--- src/rtl/div2_sequencer.sv ---
// Bit-serial restoring divider sequencer: reads a 16-bit dividend and an 8-bit divisor from
// data memory and writes floor((dividend<<8)/divisor) back as three bytes. Define DIV2_ROUND_EN for half-LSB rounding.
module div2_sequencer #(
  parameter int ADDR_W   = 8,
  parameter int OPA_ADDR = 0,
  parameter int OPB_ADDR = 2,
  parameter int RES_ADDR = 4
) (
  input  logic              Clk,
  input  logic              Reset,
  input  logic              Start,
  output logic              Ack,
  output logic              busy,
  output logic [ADDR_W-1:0] mem_addr,
  input  logic [7:0]        mem_rd_data,
  output logic              mem_wr_en,
  output logic [7:0]        mem_wr_data
);

`ifdef DIV2_ROUND_EN
  localparam int QW = 25;
`else
  localparam int QW = 24;
`endif

  typedef enum logic [3:0] {
    IDLE, RD_HI, RD_LO, RD_DIV, DIV, WR_HI, WR_MID, WR_LO, DONE
  } state_t;

  state_t        state;
  logic          start_q;
  logic [15:0]   dividend;
  logic [7:0]    divisor;
  logic [23:0]   num;
  logic [7:0]    rem;
  logic [QW-2:0] quot;
  logic [4:0]    count;
  logic [23:0]   res;

  logic          launch;
  logic [8:0]    r_shift;
  logic [8:0]    diff;
  logic          ge;
  logic [7:0]    rem_next;
  logic [QW-1:0] q_next;
  logic [23:0]   res_next;

  assign launch = Start & ~start_q;

  // NOTE: every variable is assigned unconditionally here, so no latch can be inferred.
  always_comb begin
    r_shift  = {rem, num[23]};
    diff     = r_shift - {1'b0, divisor};
    // r_shift < 2*divisor, so a set diff[8] can only mean a borrow.
    ge       = ~diff[8];
    rem_next = ge ? diff[7:0] : r_shift[7:0];
    q_next   = {quot, ge};
`ifdef DIV2_ROUND_EN
    res_next = q_next[QW-1:1] + {23'd0, q_next[0]};
`else
    res_next = q_next;
`endif
  end

  // NOTE: non-blocking assignments so every register samples pre-edge values.
  always_ff @(posedge Clk) begin
    if (Reset) begin
      state       <= IDLE;
      start_q     <= 1'b0;
      Ack         <= 1'b0;
      busy        <= 1'b0;
      mem_addr    <= '0;
      mem_wr_en   <= 1'b0;
      mem_wr_data <= '0;
      dividend    <= '0;
      divisor     <= '0;
      num         <= '0;
      rem         <= '0;
      quot        <= '0;
      count       <= '0;
      res         <= '0;
    end else begin
      start_q <= Start;
      case (state)
        IDLE, DONE: begin
          if (launch) begin
            state    <= RD_HI;
            Ack      <= 1'b0;
            busy     <= 1'b1;
            mem_addr <= ADDR_W'(OPA_ADDR);
          end
        end
        RD_HI: begin
          dividend[15:8] <= mem_rd_data;
          mem_addr       <= ADDR_W'(OPA_ADDR + 1);
          state          <= RD_LO;
        end
        RD_LO: begin
          dividend[7:0] <= mem_rd_data;
          mem_addr      <= ADDR_W'(OPB_ADDR);
          state         <= RD_DIV;
        end
        RD_DIV: begin
          divisor <= mem_rd_data;
          if (mem_rd_data == 8'd0) begin
            res         <= 24'hFFFFFF;
            mem_wr_en   <= 1'b1;
            mem_addr    <= ADDR_W'(RES_ADDR);
            mem_wr_data <= 8'hFF;
            state       <= WR_HI;
          end else begin
            num   <= {dividend, 8'h00};
            rem   <= '0;
            quot  <= '0;
            count <= '0;
            state <= DIV;
          end
        end
        DIV: begin
          num   <= {num[22:0], 1'b0};
          rem   <= rem_next;
          quot  <= q_next[QW-2:0];
          count <= count + 5'd1;
          if (count == 5'(QW - 1)) begin
            res         <= res_next;
            mem_wr_en   <= 1'b1;
            mem_addr    <= ADDR_W'(RES_ADDR);
            mem_wr_data <= res_next[23:16];
            state       <= WR_HI;
          end
        end
        WR_HI: begin
          mem_addr    <= ADDR_W'(RES_ADDR + 1);
          mem_wr_data <= res[15:8];
          state       <= WR_MID;
        end
        WR_MID: begin
          mem_addr    <= ADDR_W'(RES_ADDR + 2);
          mem_wr_data <= res[7:0];
          state       <= WR_LO;
        end
        WR_LO: begin
          mem_wr_en <= 1'b0;
          busy      <= 1'b0;
          Ack       <= 1'b1;
          state     <= DONE;
        end
        default: state <= IDLE;
      endcase
    end
  end

endmodule

--- config.mk ---
export PLATFORM = asap7
export DESIGN_NAME = div2_sequencer
export DESIGN_NICKNAME = d
export VERILOG_FILES = /design/src/rtl/div2_sequencer.sv
export SDC_FILE = /design/constraint.sdc
export NUM_CORES = 1
export LEC_CHECK = 0
export ABC_AREA = 1
export BUFFER_PORTS_ARGS = -buffer_cell BUFx2_ASAP7_75t_R
export CAP_MARGIN = 20
export CELL_PAD_IN_SITES_DETAIL_PLACEMENT = 1
export CELL_PAD_IN_SITES_GLOBAL_PLACEMENT = 2
export CORE_MARGIN = 1
export CORE_UTILIZATION = 30
export CORNER = BC
export DETAILED_ROUTE_END_ITERATION = 7
export GPL_TIMING_DRIVEN = 0
export PLACE_DENSITY = 0.68
export SLEW_MARGIN = 0
export SYNTH_ARGS = -nofsm -noshare
export SYNTH_HDL_FRONTEND = slang
export SYNTH_SLANG_ARGS = --single-unit
--- constraint.sdc ---
# times in ps, capacitances in fF
create_clock -name Clk -period 210 [get_ports Clk]
set_clock_uncertainty 10 [all_clocks]
set_input_delay 42 -clock Clk [delete_from_list [all_inputs] [get_ports Clk]]
set_output_delay 42 -clock Clk [all_outputs]
set_load 2 [all_outputs]
==> metrics.md, run 1 <==
| Metric | Value |
|---|---|
| Core Region | `255 sq um` |
| DRT Pass-1 Iters | `4` |
| Num CTS Buffers | `9` |
| Die X | `18.1 um` |
| Final ANT Viol Nets | `0` |
| Hold depth | `2` |
| Vias | `5222` |
| Share of layout cells above drive strength 1 | `35.3%` |
| Avg Vias per Cell | `6.74` |
| Die height | `18.1 um` |
| Post-synthesis register bit count | `111` |
| 1st-iter DRT viols | `106` |
| GPL Wtd Cong | `0.551` |
| Final Slew Violations | `0` |
| Clk buf depth | `2` |
| FMAX | `4.49 GHz` |
| Nets | `664` |
| LEAKAGE | `58.7 nW` |
| Maximum fanout along the worst path | `4` |
| Clock sink total | `111` |
| Fin area | `91.0 sq um` |
| CTS H-tree lvls | `3` |
| Yosys warns | `1` |
| Pin count of the biggest net entering global routing | `20` |
| Finished Layout Cells | `775` |
| Worst min path class | `in -> reg` |
| Failing checks | `negative setup slack` |
| Relative slew slack | `80.2%` |
| Power Total | `2.31 mW` |
| Hold slack | `2.66 ps` |
| CTS tree | `built` |
| Final Cycle Share | `106%` |
| MaxCap Viol Count | `0` |
| Library cells used by synthesis | `35` |
| Crit Path Class | `reg -> reg` |
| Overflow after GRT | `0` |
| CTS Root Cell | `BUFx4` |
| Routed wire length | `1710 um` |
| CP endpoint kind | `flip-flop` |
| Pwr/cell area | `25400 nW/um^2` |
| First-pass GRT wire length | `2690 um` |
| Die area | `326 sq um` |
| Critical path startpoint category | `flip-flop` |
| GRT Total Usage | `6.50%` |
| DRC viols | `0` |
| Syn Area/Cell | `0.138 sq um` |
| Routed len/inst | `2.20 um` |
| Post-Place Cells | `707` |
| Worst path required time | `243 ps` |
| Post-DP Area | `83.0 sq um` |
| Number of I/O pins | `30` |
| Mapped Cells | `562` |
| Sequential area share after synthesis | `41.8%` |
| N_diodes | `0` |
| Outcome | `finished with violations` |
| Peak supply drop | `5.38 mV` |
| Post-Syn Area | `77.3 sq um` |
| Hpwl dp | `1240 um` |
| FP Rows | `59` |
| Clock Latency Late Sink | `52 ps` |
| Worst-margin pin slew | `63.3 ps` |
| Unrepaired setup endpoints after global routing | `true` |
| IO buf count | `23` |
| Minimum clock period | `223 ps` |
| Synth-to-Final Area Change | `17.6%` |
| Critical path arrival | `256 ps` |
| Final setup viols | `32` |
| Final Hold Viols | `0` |
| Worst r2r path cells | `12` |
| Initial core utilization | `30.4%` |
| Vias in the first global route | `5029` |
| Final WS setup | `-12.7 ps` |
| Worst-path clk slew | `29 ps` |
==> timing repair <==
action | 4_1_cts | 5_1_grt
pin swaps | 41 | 19
hold endpoints to repair | 1 | 6
hold buffers | 1 | 4
setup buffers | 31 | 16
cloned | 1 | 0
endpoints found under the setup margin | 83 | 63
resized for setup | 18 | 10
==> Yosys cell counts, drive strengths merged <==
cell type  count  area share [%]
XOR2          10             2.1
DFFHQN       111              42
OA21          22             2.9
XNOR2          5             1.0
OAI22          3            0.57
OR2            3            0.34
OR5            3            0.45
MAJ            1            0.17
OAI21         11             1.7
AOI21         53             8.0
AO221         16             3.0
AO21          39             4.4
NAND2         52             6.1
AOI221         1            0.26
NAND3          2            0.41
TIELO          1           0.057
AND4           3            0.40
FA             1            0.26
OR4            3            0.40
BUF           39             3.9
AOI22         20             3.8
INV           64             3.8
OA211         26             3.9
AND2          12             1.4
NOR2          36             4.4
AOI211        15             3.4
AND3          10             1.1
==> metrics by stage <==
stage | setup WS, ps | setup TNS, ps | util (%)
final | -12.7 | -161 | 35.7
after global routing | -20.6 | -389 | 35.7
after CTS | -12.1 | -195 | 34.9
after detailed placement | -62.4 | -2704 | 32.6
after global placement | -64.0 | -2794 | 32.6
after floorplan | -21.7 | -480 | -
==> critical path, stage by stage (launching register included) <==
cell and delay [ps]:
DFFHQNx1 46, INVx2 12, NOR2x2 10, FAx1 24, INVx1 15, NOR2x1 11, OAI21x1 9, OAI21x1 14
NAND2x1 9, AOI21x1 13, BUFx3 20, AOI21x1 9, AOI21x1 10
==> sequential cells by signal (all words and copies together), names as in the netlist, 3 cells and up <==
register and count:
num 16, res 16, rem 8, count 5, state 4, mem_addr 3
quot 23, divisor 8, dividend 16, mem_wr_data 8
==> per-layer routing <==
layer,vias up,global-route usage (%),part of all wire [%],routed length [um]
M7,-,0,0,0
M6,0,0,0,0
M5,0,1.98,2.6,44
M4,35,1.07,3.5,59
M3,130,13.2,49,842
M2,2961,15.4,44,759
M1,2096,-,-,-
==> report_power, final <==
part	switching (mW)	internal, mW	leakage [nW]
clock network	0.304	0.200	1.66
logic	0.404	0.358	38.7
registers	0.0758	0.968	18.4
total	0.783	1.53	58.7
==> cell families after synthesis <==
group / Yosys count / synth area share (%)
compound gates: 206 / 31.9
xor+xnor: 15 / 3.11
fa+ha+maj: 2 / 0.434
buf+inv: 103 / 7.69
flops: 111 / 41.8
other cells: 1 / 0.0566
simple gates: 124 / 15.0
==> worst paths after layout <==
check	slack, ps	startpoint	endpoint
setup / recovery	-13	num[23]$_SDFFE_PP0P_	rem[6]$_SDFFE_PP0P_
hold / removal	3	mem_rd_data[4]	dividend[4]$_SDFFE_PP0P_
setup reg to reg	-13	num[23]$_SDFFE_PP0P_	rem[6]$_SDFFE_PP0P_
hold reg to reg	26	res[8]$_SDFFE_PP0P_	res[8]$_SDFFE_PP0P_
==> area by class of cell <==
type / instances / area, sq um
Fill cell: 1400 / 164
Multi-Input combinational cell: 347 / 39.4
Sequential cell: 111 / 32.4
Timing Repair Buffer: 76 / 6.85
Buffer: 38 / 3.44
Tap cell: 118 / 3.44
Inverter: 64 / 3.00
Clock buffer: 11 / 1.47
Clock inverter: 5 / 0.744
Tie cell: 5 / 0.219
==> layout by cell type, fill, tap and decap left out, types with 16 or more instances in the layout <==
cell      count
BUFx3        42
OA211x2      26
BUFx2        54
AOI21x1      53
INVx1        57
NAND2x1      46
AO221x1      16
AO21x1       38
DFFHQNx1    107
OA21x2       22
NOR2x1       31
AOI22x1      20
(Power assumes the default switching activity.)
==> run 2: changes to the inputs <==
CELL_PAD_IN_SITES_GLOBAL_PLACEMENT = 1   (was 2)
PLACE_DENSITY = 0.6   (was 0.68)
==> run 2 against run 1 <==
The run still ends with negative setup slack unresolved. Register-to-register slack got worse by 4 ps. Via count down 0.61%. Cell area grew 0.21%. Worst setup slack got worse by 3.9 ps. Global-route usage down 0.27 points. Total power increased by 2.0%. Count of clock-buffer cells in the layout up 1. Core utilization rose by 0.074 points. Largest cell class unchanged. Largest power group unchanged.
==> metrics.md, run 2 (synthesized netlist as in run 1, its figures left out) <==
| Metric | Value |
|---|---|
| Outcome | `finished with violations (unchanged)` |
| Failing checks | `negative setup slack (unchanged)` |
| Num CTS Buffers | `9 (unchanged)` |
| Avg Vias per Cell | `6.73 (was 6.74)` |
| Total negative slack | `-141 ps (was -161 ps)` |
| Share of layout cells above drive strength 1 | `35.2% (was 35.3%)` |
| Number of flip-flops in the largest register | `23 (unchanged)` |
| Pin count of the biggest net entering global routing | `20 (unchanged)` |
| MaxCap Viol Count | `0 (unchanged)` |
| M3 WL post-DR | `847 um (was 842 um)` |
| Routed wire length | `1660 um (was 1710 um)` |
| First-pass GRT wire length | `2600 um (was 2690 um)` |
| Nets | `660 (was 664)` |
| DP Worst Slack | `-52.3 ps (was -62.4 ps)` |
| M2 wire length | `731 um (was 759 um)` |
| Final Slew Violations | `0 (unchanged)` |
| Overflow after GRT | `0 (unchanged)` |
| GPL Wtd Cong | `0.526 (was 0.551)` |
| CP dominant cell by count | `AOI21x1 (unchanged)` |
| Vias | `5190 (was 5222)` |
| Hold depth | `2 (unchanged)` |
| Most common cell after layout, fill and taps aside | `DFFHQNx1 (unchanged)` |
| Pwr/cell area | `25900 nW/um^2 (was 25400 nW/um^2)` |
| Routed len/inst | `2.15 um (was 2.20 um)` |
| Die height | `18.1 um (unchanged)` |
| Synth-to-Final Area Change | `17.8% (was 17.6%)` |
| CP endpoint kind | `flip-flop (unchanged)` |
| Final Cycle Share | `108% (was 106%)` |
| Crit path buf inv count | `3 (unchanged)` |
| Worst min path class | `in -> reg (unchanged)` |
| 1st-iter DRT viols | `108 (was 106)` |
| Final WS setup | `-16.6 ps (was -12.7 ps)` |
| DRC viols | `0 (unchanged)` |
| N_diodes | `0 (unchanged)` |
| GRT Total Usage | `6.23% (was 6.50%)` |
| Worst-path clk slew | `27 ps (was 29 ps)` |
| Worst stage delay on the critical path | `46 ps (about the same)` |
| Critical-path top delay cell | `DFFHQNx1 (unchanged)` |
| Vias in the first global route | `5036 (was 5029)` |
| Fillers | `1401 (was 1400)` |
| Initial core utilization | `30.4% (unchanged)` |
| Die X | `18.1 um (unchanged)` |
| Unrepaired setup endpoints after global routing | `true (unchanged)` |
| Die area | `326 sq um (unchanged)` |
| Worst-margin pin slew | `59.7 ps (was 63.3 ps)` |
| Register Area | `32.4 sq um (unchanged)` |
| Clk buf depth | `2 (unchanged)` |
| Final Hold Viols | `0 (unchanged)` |
| Finished Layout Cells | `771 (was 775)` |
| Critical path's top delay family | `compound AO/OA/AOI/OAI gates (unchanged)` |
| Peak supply drop | `5.26 mV (was 5.38 mV)` |
| Minimum clock period | `227 ps (was 223 ps)` |
| Multi-input logic area | `39.4 sq um (about the same)` |
| Hold slack | `3.69 ps (was 2.66 ps)` |
| DRT Pass-1 Iters | `3 (was 4)` |
| Clock sink total | `111 (unchanged)` |
| CTS tree | `built (unchanged)` |
| Crit path depth | `12 (unchanged)` |
| Relative slew slack | `81.3% (was 80.2%)` |
| Maximum fanout along the worst path | `7 (was 4)` |
| FMAX | `4.41 GHz (was 4.49 GHz)` |
| DR WL M4 | `43 um (was 59 um)` |
| Power Total | `2.36 mW (was 2.31 mW)` |
| FP Rows | `59 (unchanged)` |
| IO buf count | `23 (unchanged)` |
| Worst r2r path cells | `12 (unchanged)` |
| Critical path startpoint category | `flip-flop (unchanged)` |
| Core Region | `255 sq um (unchanged)` |
| Number of I/O pins | `30 (unchanged)` |
| Final ANT Viol Nets | `0 (unchanged)` |
| LEAKAGE | `58.4 nW (was 58.7 nW)` |
| Commonest cells after routing, fill and taps aside | `107 x DFFHQNx1, 59 x BUFx2, 57 x INVx1 (was 107 x DFFHQNx1, 57 x INVx1, 54 x BUFx2)` |
| Clock Latency Late Sink | `53 ps (was 52 ps)` |
| Crit Path Class | `reg -> reg (unchanged)` |
| Critical path arrival | `259 ps (was 256 ps)` |
| Hpwl dp | `1200 um (was 1240 um)` |
| Final setup viols | `14 (was 32)` |
| Post-Place Cells | `707 (unchanged)` |
| Crit path cell chain | `INVx2 > NOR2x2 > FAx1 > INVx1 > NOR2x1 > OAI21x1 > OAI21x1 > NAND2x1 > AOI21x1 > BUFx6f > AOI21x1 > AOI21x1 (was INVx2 > NOR2x2 > FAx1 > INVx1 > NOR2x1 > OAI21x1 > OAI21x1 > NAND2x1 > AOI21x1 > BUFx3 > AOI21x1 > AOI21x1)` |
| Top reg by flops | `quot (unchanged)` |
| Worst path required time | `243 ps (about the same)` |
| CTS H-tree lvls | `3 (unchanged)` |
| CTS Root Cell | `BUFx4 (unchanged)` |
[run 2: timing repair]
| item | CTS | global route |
|---|---|---|
| setup buffers | 31 | 8 |
| gates resized for setup | 18 | 13 |
| pin swaps | 15 | 26 |
| hold endpoints to repair | 1 | 7 |
| cloned | 1 | 1 |
| setup endpoints to repair | 78 | 61 |
| hold buffers | 1 | 7 |
[run 2: area by class of cell]
class	instances	share of cell area (%)
multi-input combinational	347	43.3
sequential	111	35.6
timing repair buffer	72	7.15
tap	118	3.78
buffer	38	3.70
inverter	64	3.28
clock buffer	12	2.05
clock inverter	4	0.976
tie	5	0.240
[run 2: through the flow]
step	util [%]	instance area [sq um]
finish	35.8	91.1
CTS	35.1	89.4
detailed placement	32.6	83.0
global placement	32.6	83.0
floorplan	-	77.9
global route	35.8	91.1
[run 2: routing by layer]
metal	global-route usage [%]	vias to the layer above	share of wire, %
M1	-	2088	-
M2	14.5	2968	44
M3	13.1	103	51
M4	1.12	31	2.6
M5	1.47	0	2.1
M6	0	0	0
M7	0	-	0
[run 2: worst paths after layout]
path | start | end | slack, ps
hold reg to reg | res[4]$_SDFFE_PP0P_ | res[4]$_SDFFE_PP0P_ | 26
setup reg to reg | num[23]$_SDFFE_PP0P_ | rem[0]$_SDFFE_PP0P_ | -17
setup / recovery | num[23]$_SDFFE_PP0P_ | rem[0]$_SDFFE_PP0P_ | -17
hold / removal | mem_rd_data[4] | divisor[4]$_SDFFE_PP0P_ | 4
[run 2: power by group]
group	total (mW)	switching (mW)	internal [mW]
clock network	0.558	0.302	0.256
logic	0.755	0.405	0.350
registers	1.04	0.0754	0.968
total	2.36	0.782	1.57
==> run 3: changes to the inputs <==
CORE_UTILIZATION = 35   (was 30)
PLACE_DENSITY = unset   (was 0.6)
PLACE_DENSITY_LB_ADDON = 0.1   (was unset)
==> run 3 against run 2 <==
The run still ends with negative setup slack unresolved. Count of clock-buffer cells in the layout unchanged. First-iteration DRC count increased by 1.9%. Clock power decreased by 6.5%. Die area decreased by 13%. Fmax increased by 1.2%.
==> metrics.md, run 3 (synthesized netlist as in run 1, its figures left out) <==
| Metric | Value |
|---|---|
| Share of layout cells above drive strength 1 | `35.0% (was 35.2%)` |
| Pin count of the biggest net entering global routing | `20 (unchanged)` |
| Share of power burned in registers | `44.7% (was 44.3%)` |
| Die X | `16.9 um (was 18.1 um)` |
| MaxCap Viol Count | `0 (unchanged)` |
| Failing checks | `negative setup slack (unchanged)` |
| Crit path buf inv count | `3 (unchanged)` |
| Routed len/inst | `2.24 um (was 2.15 um)` |
| Peak supply drop | `6.16 mV (was 5.26 mV)` |
| First-pass GRT wire length | `2640 um (was 2600 um)` |
| CTS H-tree lvls | `3 (unchanged)` |
| Worst path required time | `244 ps (was 243 ps)` |
| Relative slew slack | `79.7% (was 81.3%)` |
| Num CTS Buffers | `9 (unchanged)` |
| Worst-path clk slew | `25 ps (was 27 ps)` |
| Crit path cell chain | `INVx2 > NOR2x2 > FAx1 > INVx1 > NOR2x1 > OAI21x1 > OAI21x1 > NAND2x1 > AOI21x1 > BUFx6f > AOI21x1 > AOI21x1 (unchanged)` |
| GRT Total Usage | `7.40% (was 6.23%)` |
| DR WL M4 | `82 um (was 43 um)` |
| Die area | `284 sq um (was 326 sq um)` |
| Nets | `661 (was 660)` |
| Hpwl dp | `1230 um (was 1200 um)` |
| Final Hold Viols | `0 (unchanged)` |
| Register Area | `32.4 sq um (about the same)` |
| CP dominant cell by count | `AOI21x1 (unchanged)` |
| Clock sink total | `111 (unchanged)` |
| Vias in the first global route | `5091 (was 5036)` |
| Net Sw Power | `0.781 mW (was 0.782 mW)` |
| N_diodes | `0 (unchanged)` |
| Outcome | `finished with violations (unchanged)` |
| Sw frac | `33.5% (was 33.2%)` |
| Unrepaired setup endpoints after global routing | `true (unchanged)` |
| Critical path startpoint category | `flip-flop (unchanged)` |
| Final Cycle Share | `107% (was 108%)` |
| Critical-path top delay cell | `DFFHQNx1 (unchanged)` |
| Combinational fraction of design power | `32.9% (was 32.0%)` |
| Maximum fanout along the worst path | `5 (was 7)` |
| Fillers | `1321 (was 1401)` |
| DP Worst Slack | `-54.0 ps (was -52.3 ps)` |
| Worst stage delay on the critical path | `46 ps (about the same)` |
| CTS Root Cell | `BUFx4 (unchanged)` |
| Power Total | `2.33 mW (was 2.36 mW)` |
| Avg Vias per Cell | `6.89 (was 6.73)` |
| M3 WL post-DR | `854 um (was 847 um)` |
| M2 wire length | `739 um (was 731 um)` |
| Overflow after GRT | `0 (unchanged)` |
| Top reg by flops | `quot (unchanged)` |
| LEAKAGE | `59.2 nW (was 58.4 nW)` |
| Clock Latency Late Sink | `53 ps (about the same)` |
| Pwr/cell area | `25700 nW/um^2 (was 25900 nW/um^2)` |
| Minimum clock period | `224 ps (was 227 ps)` |
| CTS tree | `built (unchanged)` |
| Critical path arrival | `258 ps (was 259 ps)` |
| Final Slew Violations | `0 (unchanged)` |
| Clk pwr share | `22.4% (was 23.7%)` |
| Critical path's top delay family | `compound AO/OA/AOI/OAI gates (unchanged)` |
| Clk buf depth | `2 (unchanged)` |
| Total negative slack | `-170 ps (was -141 ps)` |
| Most common cell after layout, fill and taps aside | `DFFHQNx1 (unchanged)` |
| Number of flip-flops in the largest register | `23 (unchanged)` |
| Final setup viols | `33 (was 14)` |
| Worst-margin pin slew | `65.1 ps (was 59.7 ps)` |
| Initial core utilization | `35.9% (was 30.4%)` |
| Worst min path class | `in -> reg (unchanged)` |
| Routed wire length | `1710 um (was 1660 um)` |
| Final ANT Viol Nets | `0 (unchanged)` |
| Synth-to-Final Area Change | `17.3% (was 17.8%)` |
| DRC viols | `0 (unchanged)` |
| Internal | `1.55 mW (was 1.57 mW)` |
| Commonest cells after routing, fill and taps aside | `108 x DFFHQNx1, 56 x INVx1, 53 x AOI21x1 (was 107 x DFFHQNx1, 59 x BUFx2, 57 x INVx1)` |
| FMAX | `4.47 GHz (was 4.41 GHz)` |
| CP endpoint kind | `flip-flop (unchanged)` |
| Die height | `16.9 um (was 18.1 um)` |
| Final WS setup | `-13.9 ps (was -16.6 ps)` |
| Number of I/O pins | `30 (unchanged)` |
| Multi-input logic area | `39.3 sq um (was 39.4 sq um)` |
| Crit Path Class | `reg -> reg (unchanged)` |
| IO buf count | `23 (unchanged)` |
| 1st-iter DRT viols | `110 (was 108)` |
| GPL Wtd Cong | `0.536 (was 0.526)` |
| Vias | `5249 (was 5190)` |
| FP Rows | `54 (was 59)` |
| DRT Pass-1 Iters | `4 (was 3)` |
| Core Region | `216 sq um (was 255 sq um)` |
[run 3: cell count changes in the layout (fill, tap and decap cells not counted), moves of 2 or more]
cell	change
BUFx3	+8
BUFx2	-10
NAND2x1	+2
BUFx24	-2
NAND2x2	-2
BUFx12	+3
[run 3: metal layers]
layer,track usage [%],share of wire (%)
M2,17.1,43
M3,15.3,50
M4,1.84,4.8
M5,1.56,2.0
M6,0,0
M7,0,0
[run 3: timing repair]
action	in CTS	in global routing
endpoints found under the hold margin	1	0
setup buffers	35	11
pin swaps	22	33
hold buffers	1	0
gates cloned	1	1
resized for setup	16	17
endpoints found under the setup margin	80	63
[run 3: metrics by stage]
| step | hold WS [ps] | instance area [sq um] | std cells | utilization [%] |
|---|---|---|---|---|
| final | 3.08 | 90.8 | 762 | 42.1 |
| after global routing | 0.621 | 90.8 | 762 | 42.1 |
| after CTS | 1.69 | 89.1 | 750 | 41.3 |
| after detailed placement | 25.7 | 82.8 | 697 | 38.4 |
| after global placement | 25.3 | 82.8 | 697 | 38.4 |
| after floorplan | 23.9 | 77.9 | 566 | - |
[run 3: path summary, 6_finish.rpt]
| path | startpoint | endpoint | slack, ps | cells after the start |
|---|---|---|---|---|
| worst min-delay path | mem_rd_data[7] | dividend[7]$_SDFFE_PP0P_ | 3 | 2 |
| worst min register to register | res[14]$_SDFFE_PP0P_ | res[14]$_SDFFE_PP0P_ | 26 | 1 |
| worst max register to register | num[23]$_SDFFE_PP0P_ | rem[6]$_SDFFE_PP0P_ | -14 | 12 |
| worst max-delay path | num[23]$_SDFFE_PP0P_ | rem[6]$_SDFFE_PP0P_ | -14 | 12 |
[run 3: final cells by class]
| type | instances | share of cell area (%) |
|---|---|---|
| clock buffers | 12 | 1.78 |
| well taps | 108 | 3.47 |
| inverters | 64 | 3.31 |
| tie cells | 5 | 0.241 |
| multi-input cells | 347 | 43.3 |
| flip-flops and latches | 111 | 35.7 |
| clock inverters | 4 | 0.787 |
| repair buffers | 72 | 7.52 |
| plain buffers | 39 | 3.87 |
[run 3: power by group through the flow]
stage	clock [mW]	combinational [mW]	sequential, mW
after global routing	0.552	0.800	1.05
final	0.522	0.765	1.04
after CTS	0.531	0.742	1.04
after global placement	0	0.675	1.08
after detailed placement	0	0.680	1.08
after floorplan	0	0.596	1.07
